`config.mk`:
```
export PLATFORM = asap7
export DESIGN_NAME = transaction_ctrl
export DESIGN_NICKNAME = d
export VERILOG_FILES = /design/src/rtl/transaction_ctrl.sv
export SDC_FILE = /design/constraint.sdc
export NUM_CORES = 1
export LEC_CHECK = 0
export BUFFER_PORTS_ARGS = -buffer_cell BUFx3_ASAP7_75t_R
export CAP_MARGIN = 40
export CORE_UTILIZATION = 40
export CORNER = TC
export DETAILED_ROUTE_END_ITERATION = 8
export GPL_TIMING_DRIVEN = 0
export PLACE_DENSITY = 0.71
export SLEW_MARGIN = 20
export SYNTH_ARGS = -nofsm -noshare
export SYNTH_HDL_FRONTEND = slang
export SYNTH_SLANG_ARGS = --single-unit
```
`constraint.sdc`:
```
# times in ps, capacitances in fF
create_clock -name clk -period 278 [get_ports clk]
set_clock_uncertainty 15 [all_clocks]
set_input_delay 13.9 -clock clk [delete_from_list [all_inputs] [get_ports clk]]
set_output_delay 13.9 -clock clk [all_outputs]
set_load 5 [all_outputs]
```
`src/rtl/transaction_ctrl.sv`:
```
// transaction_ctrl: main sequencer for the transaction-layer datapath.
// It moves the layer through RESET, INIT, IDLE, ACTIVE and a sticky ERROR state.
//
// Ports:
//   clk, reset_L (sync, active-low)
//   init            request to enter or stay in configuration
//   umbral_A*_in    requested almost-full / almost-empty thresholds
//   empty_fifos     empty flags [3:0] input FIFOs, [7:4] output FIFOs
//   error_fifos     overflow/underflow flags, same bit order
//   umbral_A*_out   active thresholds broadcast to all eight FIFOs
//   state           one-hot {ERROR, ACTIVE, IDLE, INIT, RESET}
//   idle_out, active_out, error_out, arb_enable: status decoded from state
//   error_id        lowest-numbered failing FIFO at entry to ERROR
module transaction_ctrl #(
    parameter int PTR_W      = 3,
    parameter int AF_DEFAULT = 6,
    parameter int AE_DEFAULT = 1
) (
    input  logic             clk,
    input  logic             reset_L,
    input  logic             init,
    input  logic [PTR_W-1:0] umbral_AF_in,
    input  logic [PTR_W-1:0] umbral_AE_in,
    input  logic [7:0]       empty_fifos,
    input  logic [7:0]       error_fifos,
    output logic [PTR_W-1:0] umbral_AF_out,
    output logic [PTR_W-1:0] umbral_AE_out,
    output logic [4:0]       state,
    output logic             idle_out,
    output logic             active_out,
    output logic             error_out,
    output logic             arb_enable,
    output logic [2:0]       error_id
);

    localparam logic [4:0] S_RESET  = 5'b00001;
    localparam logic [4:0] S_INIT   = 5'b00010;
    localparam logic [4:0] S_IDLE   = 5'b00100;
    localparam logic [4:0] S_ACTIVE = 5'b01000;
    localparam logic [4:0] S_ERROR  = 5'b10000;

    logic [4:0] next_state;
    logic [2:0] err_idx;
    logic       any_err;
    logic       all_empty;
    logic       cfg_ok;

    assign any_err   = |error_fifos;
    assign all_empty = &empty_fifos;
    assign cfg_ok    = umbral_AE_in < umbral_AF_in;

    // Scan from the top so the lowest set bit wins.
    always_comb begin
        err_idx = '0;
        for (int i = 7; i >= 0; i--) begin
            if (error_fifos[i]) err_idx = 3'(i);
        end
    end

    always_comb begin
        next_state = state;
        unique case (1'b1)
            state[0]: next_state = S_INIT;
            state[1]: begin
                if (any_err)    next_state = S_ERROR;
                else if (!init) next_state = S_IDLE;
            end
            state[2]: begin
                if (any_err)         next_state = S_ERROR;
                else if (init)       next_state = S_INIT;
                else if (!all_empty) next_state = S_ACTIVE;
            end
            state[3]: begin
                if (any_err)        next_state = S_ERROR;
                else if (init)      next_state = S_INIT;
                else if (all_empty) next_state = S_IDLE;
            end
            state[4]: next_state = S_ERROR;
            default:  next_state = S_RESET;
        endcase
    end

    always_ff @(posedge clk) begin
        if (!reset_L) begin
            state         <= S_RESET;
            umbral_AF_out <= PTR_W'(AF_DEFAULT);
            umbral_AE_out <= PTR_W'(AE_DEFAULT);
            error_id      <= '0;
        end else begin
            state <= next_state;
            // Invalid pairs (AE >= AF) are dropped; old values hold.
            if (state[1] && cfg_ok) begin
                umbral_AF_out <= umbral_AF_in;
                umbral_AE_out <= umbral_AE_in;
            end
            if (!state[4] && next_state[4]) error_id <= err_idx;
        end
    end

    assign idle_out   = state[2];
    assign active_out = state[3];
    assign error_out  = state[4];
    assign arb_enable = state[3];

endmodule

```
==> results of run 1 <==
## repair_timing
| action | 4_1_cts | 5_1_grt |
|---|---|---|
| hold endpoints to repair | 7 | 0 |
| setup endpoints to repair | 0 | 0 |
| hold buffers | 5 | 0 |
## kinds of logic after synthesis
logic type | Yosys count | synth area share
and+or+nand+nor | 31 | 0.284
buffers and inverters | 28 | 0.127
DFF | 14 | 0.366
AOI/OAI and AO/OA | 21 | 0.223
## state kept, by name (all words and copies together), names as in the netlist
name           flops
error_id           3
state              5
umbral_AE_out      3
umbral_AF_out      3
## power groups by stage
stage	combinational [uW]	sequential (uW)	clock, uW
after floorplan	25.9	69.5	0
after global placement	42.8	69.8	0
after detailed placement	43.1	69.8	0
after CTS	44.2	67.4	37.8
after global routing	45.7	67.6	39.3
final	43.9	67.3	37.5
## synth_stat cells
master / count / area [um^2]
OA21x2: 6 / 0.612
OAI21x1: 1 / 0.117
AO21x1: 3 / 0.262
OR2x2: 1 / 0.0875
AOI211x1: 3 / 0.525
NOR2x1: 5 / 0.437
AND3x1: 2 / 0.175
NAND3x1: 1 / 0.160
AND2x2: 3 / 0.262
NAND2x1: 4 / 0.350
NAND3x2: 1 / 0.292
AOI22x1: 1 / 0.146
OR3x1: 6 / 0.525
BUFx2: 6 / 0.437
OR4x1: 4 / 0.408
INVx2: 1 / 0.0583
OA211x2: 5 / 0.583
AOI21x1: 2 / 0.233
AND4x1: 1 / 0.102
OR5x2: 1 / 0.131
INVx1: 21 / 0.919
AND5x1: 2 / 0.233
DFFHQNx1: 14 / 4.08
## through the flow
stage               hold slack, ps  area (um^2)  power (uW)
floorplan                     15.7         11.1        95.4
global placement              33.8         15.8         113
detailed placement            33.6         15.8         113
CTS                           1.20         16.5         149
global route                  1.13         16.5         153
finish                        1.54         16.5         149
## area by class of cell
| cell class | count | area, um^2 | area share |
|---|---|---|---|
| Buffer | 6 | 0.437 | 0.0265 |
| Clock buffer | 4 | 0.335 | 0.0203 |
| Inverter | 22 | 0.977 | 0.0591 |
| Multi-Input combinational cell | 52 | 5.64 | 0.341 |
| Sequential cell | 14 | 4.08 | 0.247 |
| Tap cell | 38 | 1.11 | 0.0670 |
| Timing Repair Buffer | 46 | 3.95 | 0.239 |
## layer usage
layer / GRT usage / wire (um)
M4: 0.0244 / 24
M5: 0.0382 / 18
M6: 0 / 0
M3: 0.115 / 105
M7: 0 / 0
M2: 0.107 / 80
## critical path: stages, from the launching register on
cell and delay (ps):
DFFHQNx1 69, NOR2x1 25, NAND3x1 12, OA211x2 35
BUFx2 30, OR3x1 32, OA211x2 35
## how the worst min path moves through the flow
stage               cells past startpoint               end             from  slack [ps]
finish                                  3  umbral_AE_out[0]  umbral_AE_in[0]           2
global route                            3  umbral_AE_out[0]  umbral_AE_in[0]           1
CTS                                     4  umbral_AE_out[2]  umbral_AF_in[2]           1
detailed placement                      3          state[2]             init          34
global placement                        3          state[3]             init          34
floorplan                               2          state[3]             init          16
==> results.sh, run 1 <==
export IMPL_drt_iter0_drc=7
export IMPL_htreeDepth=1
export IMPL_fin_cells=182
export IMPL_fin_util=0.615
export IMPL_dpl_hpwl_um=194
export IMPL_grt_max_degree=9
export IMPL_powerDensity_mw_per_mm2=8990
export IMPL_power_switching_uw=44.8
export IMPL_netlist_instances=94
export IMPL_fillCellCount=175
export IMPL_drv_cap=0
export IMPL_dr_pass1_iters=2
export IMPL_synth_cell_types=23
export IMPL_ys_ff_latch=14
export IMPL_timing_rr_start="state[1]"
export IMPL_cts_buffer_depth=2
export IMPL_port_buffers=41
export IMPL_routed_wl_um=230
export IMPL_numCtsBuffers=3
export IMPL_peakVddDrop_mv=4.60
export IMPL_switching_share=0.301
export IMPL_cts_resized=0
export IMPL_fin_crit_sh=0.922
export IMPL_combPwrFrac=0.295
export IMPL_cp_endpoint="umbral_AE_out[1]"
export IMPL_r2r_end="umbral_AE_out[1]"
export IMPL_die_x_um=7.28
export IMPL_reg2reg_depth=6
export IMPL_pre_cts_ws_ps=26.5
export IMPL_critPathCaptureType="register"
export IMPL_track_usage=0.0578
export IMPL_tns_ps=0
export IMPL_grt_pass1_wl_um=397
export IMPL_rows=19
export IMPL_cp_max_fo=8
export IMPL_clk_pin_slew_ps=27
export IMPL_ios=43
export IMPL_final_common_cell="BUFx3"
export IMPL_core_area_um2=26.9
export IMPL_syn_cell_area_um2=11.1
export IMPL_cts_root_buf="BUFx2"
export IMPL_dieArea_um2=53.0
export IMPL_numClockSinks=14
export IMPL_post_route_worst_setup_slack_ps=21.8
export IMPL_num_antenna_cells=0
export IMPL_syn_avg_cell_area_um2=0.119
export IMPL_wl_per_cell_um=1.26
export IMPL_drc_errors=0
export IMPL_gp_congestion=0.473
export IMPL_grt_pass1_vias=1010
export IMPL_layout_drive_gt1_share=0.514
export IMPL_intPower_uw=104
export IMPL_timing_final_crit_period_ps=256
export IMPL_syn_num_nets=119
export IMPL_r2r_slack_ps=22
export IMPL_arrival_ps=281
export IMPL_ant_nets=0
export IMPL_grt_overflow=0
export IMPL_worstSetupPathType="reg2reg"
export IMPL_status="finished, final reports clean"
export IMPL_leakagePower_uw=0.0152
export IMPL_hold_viol=0
export IMPL_start_util=0.415
export IMPL_avgViaCountPerCell=5.35
export IMPL_crit_required_ps=302
export IMPL_mostFrequentLayoutCells="BUFx3, INVx1, BUFx2, DFFHQNx1"
export IMPL_synth_seq_area_share=0.366
export IMPL_power_frac_clock=0.252
export IMPL_ys_warnings_count=1
export IMPL_max_slew_margin=0.813
export IMPL_die_h_um=7.28
export IMPL_slew_viol_final=0
export IMPL_setup_violations=0
export IMPL_num_vias=973
export IMPL_final_nets=170
export IMPL_area_delta_synth_final_pct=48.4
export IMPL_cp_start_kind="register"
export IMPL_cts_tree="done"
export IMPL_clk_latency_ps=42
export IMPL_crit_path_start="state[1]"
export IMPL_p_seq_frac=0.453
export IMPL_dp_cells=173
export IMPL_worstHoldPathType="in2reg"
export IMPL_cts_setup_buffers=0
export IMPL_worst_pin_slew_ps=59.8
export IMPL_fmaxAchievable_mhz=3900
export IMPL_rsz0062_at_grt="false"
Power figures use the tool's default switching activity.
==> run 2, diff against run 1 <==
- REMOVE_ABC_BUFFERS: default -> 1
==> results.sh, run 2 (synthesis gave the netlist of run 1 again) <==
export IMPL_switching_share=0.301
export IMPL_dr_pass1_iters=2
export IMPL_core_area_um2=26.9
export IMPL_p_total_uw=148
export IMPL_status="finished, final reports clean"
export IMPL_clk_latency_ps=42
export IMPL_post_route_worst_setup_slack_ps=37.9
export IMPL_r2r_end="umbral_AF_out[0]"
export IMPL_leakagePower_uw=0.0148
export IMPL_hold_viol=0
export IMPL_crit_path_start="state[1]"
export IMPL_dieArea_um2=53.0
export IMPL_num_antenna_cells=0
export IMPL_final_nets=167
export IMPL_drc_errors=0
export IMPL_top_register="state"
export IMPL_fillCellCount=157
export IMPL_cts_resized=0
export IMPL_slew_viol_final=0
export IMPL_grt_pass1_wl_um=405
export IMPL_reg2reg_depth=5
export IMPL_ant_nets=0
export IMPL_largest_register_ffs=5
export IMPL_clk_pin_slew_ps=27
export IMPL_fin_cells=179
export IMPL_cts_tree="done"
export IMPL_max_slew_margin=0.813
export IMPL_numClockSinks=14
export IMPL_rows=19
export IMPL_cp_endpoint="umbral_AF_out[0]"
export IMPL_r2r_slack_ps=38
export IMPL_critPathCaptureType="register"
export IMPL_power_frac_clock=0.252
export IMPL_ios=43
export IMPL_fmaxAchievable_mhz=4160
export IMPL_grt_pass1_vias=1020
export IMPL_wl_per_cell_um=1.28
export IMPL_timing_rr_start="state[1]"
export IMPL_grt_overflow=0
export IMPL_cts_root_buf="BUFx2"
export IMPL_cp_start_kind="register"
export IMPL_powerDensity_mw_per_mm2=9090
export IMPL_p_seq_frac=0.454
export IMPL_port_buffers=42
export IMPL_seqCellArea_um2=4.08
export IMPL_die_x_um=7.28
export IMPL_worstSetupPathType="reg2reg"
export IMPL_setup_violations=0
export IMPL_layout_drive_gt1_share=0.504
export IMPL_dp_cells=168
export IMPL_fin_crit_sh=0.864
export IMPL_arrival_ps=264
export IMPL_combPwrFrac=0.294
export IMPL_grt_max_degree=9
export IMPL_worstHoldPathType="in2reg"
export IMPL_gp_congestion=0.464
export IMPL_slowest_delay_ps=70
export IMPL_cp_num_buf_inv=0
export IMPL_dpl_hpwl_um=196
export IMPL_final_common_cell="BUFx3"
export IMPL_area_delta_synth_final_pct=46.6
export IMPL_crit_path_cell_trace="NOR2x1 > NAND3x1 > OA211x2 > OR3x1 > OA211x2"
export IMPL_drv_cap=0
export IMPL_numCtsBuffers=3
export IMPL_cts_buffer_depth=2
export IMPL_start_util=0.415
export IMPL_crit_top_cell="OA211x2"
export IMPL_power_switching_uw=44.6
export IMPL_avgViaCountPerCell=5.36
export IMPL_crit_cells=5
export IMPL_intPower_uw=104
export IMPL_peakVddDrop_mv=3.37
export IMPL_crit_required_ps=302
export IMPL_pre_cts_ws_ps=37.8
export IMPL_tns_ps=0
export IMPL_mostFrequentLayoutCells="BUFx3, INVx1, DFFHQNx1"
export IMPL_drt_iter0_drc=5
export IMPL_cpLargestDelayFamily="compound AO/OA/AOI/OAI gates"
export IMPL_slowest_stage="DFFHQNx1"
export IMPL_routed_wl_um=230
export IMPL_timing_final_crit_period_ps=240
export IMPL_num_vias=960
export IMPL_rsz0062_at_grt="false"
export IMPL_worst_pin_slew_ps=59.8
export IMPL_track_usage=0.0597
export IMPL_cp_max_fo=8
export IMPL_htreeDepth=1
export IMPL_multi_input_area_um2=5.64
export IMPL_die_h_um=7.28
[run 2: changes by cell type in the layout (fill, tap and decap cells not counted)]
cell / change
BUFx3: +1
BUFx2: -4
[run 2: cell type report]
type | instances | share of cell area
well taps | 38 | 0.0679
flip-flops and latches | 14 | 0.250
inverters | 22 | 0.0598
multi-input cells | 52 | 0.346
repair buffers | 49 | 0.256
clock buffers | 4 | 0.0205
[run 2: power by group through the flow]
stage	Combinational, uW	Clock (uW)	Sequential, uW
6_report	43.7	37.4	67.3
4_1_cts	44.0	37.9	67.4
3_5_place_dp	42.5	0	69.8
3_3_place_gp	42.2	0	69.8
2_1_floorplan	24.6	0	69.5
5_1_grt	45.7	39.7	67.6
[run 2: what timing repair did]
| item | CTS | global route |
|---|---|---|
| hold buffers | 7 | 0 |
| endpoints found under the hold margin | 10 | 0 |
| setup buffers | 0 | 0 |
[run 2: worst reg2reg max path, stage by stage, from the launching register on]
cell and delay [ps]:
DFFHQNx1 70, NOR2x1 25, NAND3x1 12, OA211x2 48, OR3x1 33, OA211x2 35
[run 2: per-stage QoR]
step	cell area, um^2	util	hold slack (ps)
6_report	16.3	0.608	1.42
2_1_floorplan	10.7	-	5.92
3_5_place_dp	15.5	0.576	31.9
5_1_grt	16.3	0.608	0.587
3_3_place_gp	15.5	0.576	32.3
4_1_cts	16.3	0.608	1.32
[run 2: worst min-delay path by stage]
stage,cells after the start,endpoint,startpoint
2_1_floorplan,1,state[4],reset_L
3_3_place_gp,2,state[4],reset_L
3_5_place_dp,2,state[4],reset_L
4_1_cts,3,umbral_AE_out[0],umbral_AE_in[0]
5_1_grt,3,umbral_AE_out[0],umbral_AE_in[0]
6_report,4,umbral_AE_out[2],umbral_AF_in[2]
[run 2: layer usage]
layer,wire length [um],global-route usage,up-vias
M7,0,0,-
M4,23,0.0219,23
M5,17,0.0415,0
M2,85,0.115,469
M6,0,0,0
M1,-,-,405
M3,104,0.117,63
==> run 3, diff against run 2 <==
- CELL_PAD_IN_SITES_DETAIL_PLACEMENT: default -> 1
- CELL_PAD_IN_SITES_GLOBAL_PLACEMENT: default -> 1
- CORE_UTILIZATION: 40 -> 34
- PLACE_DENSITY: 0.71 -> default
- PLACE_DENSITY_LB_ADDON: default -> 0.1
==> results.sh, run 3 (synthesis gave the netlist of run 1 again) <==
export IMPL_core_area_um2=30.6
export IMPL_crit_path_cell_trace="NOR2x1 > NAND3x1 > OA211x2 > OA21x2 > OA21x2 > BUFx2"
export IMPL_die_x_um=7.72
export IMPL_tns_ps=0
export IMPL_cp_start_kind="register"
export IMPL_cp_num_buf_inv=1
export IMPL_num_antenna_cells=0
export IMPL_cts_root_buf="BUFx2"
export IMPL_wl_per_cell_um=1.47
export IMPL_cp_max_fo=8
export IMPL_power_frac_clock=0.254
export IMPL_ant_nets=0
export IMPL_cts_tree="done"
export IMPL_leakagePower_uw=0.0147
export IMPL_cpLargestDelayFamily="compound AO/OA/AOI/OAI gates"
export IMPL_max_slew_margin=0.807
export IMPL_avgViaCountPerCell=5.38
export IMPL_routed_wl_um=264
export IMPL_status="finished, final reports clean"
export IMPL_gp_congestion=0.469
export IMPL_hold_viol=0
export IMPL_drv_cap=0
export IMPL_ios=43
export IMPL_fin_util=0.533
export IMPL_pre_cts_ws_ps=37.3
export IMPL_switching_share=0.304
export IMPL_fin_crit_sh=0.895
export IMPL_worstHoldPathType="in2reg"
export IMPL_slew_viol_final=0
export IMPL_rows=20
export IMPL_dieArea_um2=59.6
export IMPL_track_usage=0.0592
export IMPL_numCtsBuffers=3
export IMPL_grt_max_degree=9
export IMPL_worst_pin_slew_ps=61.8
export IMPL_fin_cells=180
export IMPL_mostFrequentLayoutCells="BUFx3, INVx1, DFFHQNx1"
export IMPL_top_register="state"
export IMPL_cts_buffer_depth=2
export IMPL_drc_errors=0
export IMPL_htreeDepth=1
export IMPL_largest_register_ffs=5
export IMPL_layout_drive_gt1_share=0.500
export IMPL_grt_overflow=0
export IMPL_setup_violations=0
export IMPL_crit_top_cell="OA21x2"
export IMPL_intPower_uw=104
export IMPL_drt_iter0_drc=7
export IMPL_fillCellCount=231
export IMPL_combPwrFrac=0.294
export IMPL_die_h_um=7.72
export IMPL_powerDensity_mw_per_mm2=9140
export IMPL_port_buffers=42
export IMPL_slowest_stage="DFFHQNx1"
export IMPL_final_nets=166
export IMPL_fmaxAchievable_mhz=4020
export IMPL_worstSetupPathType="reg2reg"
export IMPL_grt_pass1_wl_um=447
export IMPL_start_util=0.364
export IMPL_num_vias=969
export IMPL_clk_pin_slew_ps=27
export IMPL_p_seq_frac=0.452
export IMPL_post_route_worst_setup_slack_ps=29.3
export IMPL_area_delta_synth_final_pct=46.5
export IMPL_power_switching_uw=45.3
export IMPL_critPathCaptureType="register"
export IMPL_timing_final_crit_period_ps=249
export IMPL_dr_pass1_iters=2
export IMPL_rsz0062_at_grt="false"
export IMPL_slowest_delay_ps=71
export IMPL_dpl_hpwl_um=228
export IMPL_clk_latency_ps=43
export IMPL_numClockSinks=14
export IMPL_crit_required_ps=298
export IMPL_grt_pass1_vias=1064
export IMPL_final_common_cell="BUFx3"
export IMPL_dp_cells=170
export IMPL_peakVddDrop_mv=4.02
export IMPL_arrival_ps=269
## run 3: worst register-to-register path, stage by stage (launching register included)
cell	delay (ps)
DFFHQNx1	71
NOR2x1	27
NAND3x1	22
OA211x2	42
OA21x2	27
OA21x2	21
BUFx2	17
## run 3: metrics by stage
stage	power (uW)	instance area, um^2	hold slack [ps]
after floorplan	94.0	10.7	5.92
after global placement	112	15.5	31.9
after detailed placement	113	15.5	31.9
after CTS	151	16.3	0.0169
after global routing	154	16.3	0.324
final	149	16.3	0.457
## run 3: repair_timing
item,in CTS,in global routing
endpoints found under the hold margin,10,0
setup buffers,0,0
hold buffers,6,0
resized for setup,0,0
## run 3: final cells by class
cell class / count / area, um^2 / area share
tap: 40 / 1.17 / 0.0715
sequential: 14 / 4.08 / 0.250
multi-input combinational: 52 / 5.64 / 0.346
inverter: 22 / 0.977 / 0.0599
clock buffer: 4 / 0.335 / 0.0206
timing repair buffer: 48 / 4.11 / 0.252
## run 3: routing by layer
layer,global-route usage,wire (um),up-vias
M3,0.116,121,55
M7,0,0,-
M2,0.108,88,484
M6,0,0,0
M5,0.0415,25,0
M4,0.0280,28,27
M1,-,-,403
## run 3: final timing paths
check | startpoint | to | slack, ps | depth (start not counted)
max | state[1] | umbral_AE_out[2] | 29 | 6
min reg2reg | state[0] | state[1] | 41 | 1
min | empty_fifos[2] | state[2] | 0.5 | 4
max reg2reg | state[1] | umbral_AE_out[2] | 29 | 6
## run 3: power groups by stage
stage | Clock, uW | Sequential [uW] | Combinational [uW]
detailed placement | 0 | 69.8 | 42.8
floorplan | 0 | 69.5 | 24.6
global route | 40.5 | 67.7 | 46.0
finish | 37.9 | 67.3 | 43.8
CTS | 39.0 | 67.4 | 44.3
global placement | 0 | 69.8 | 42.2
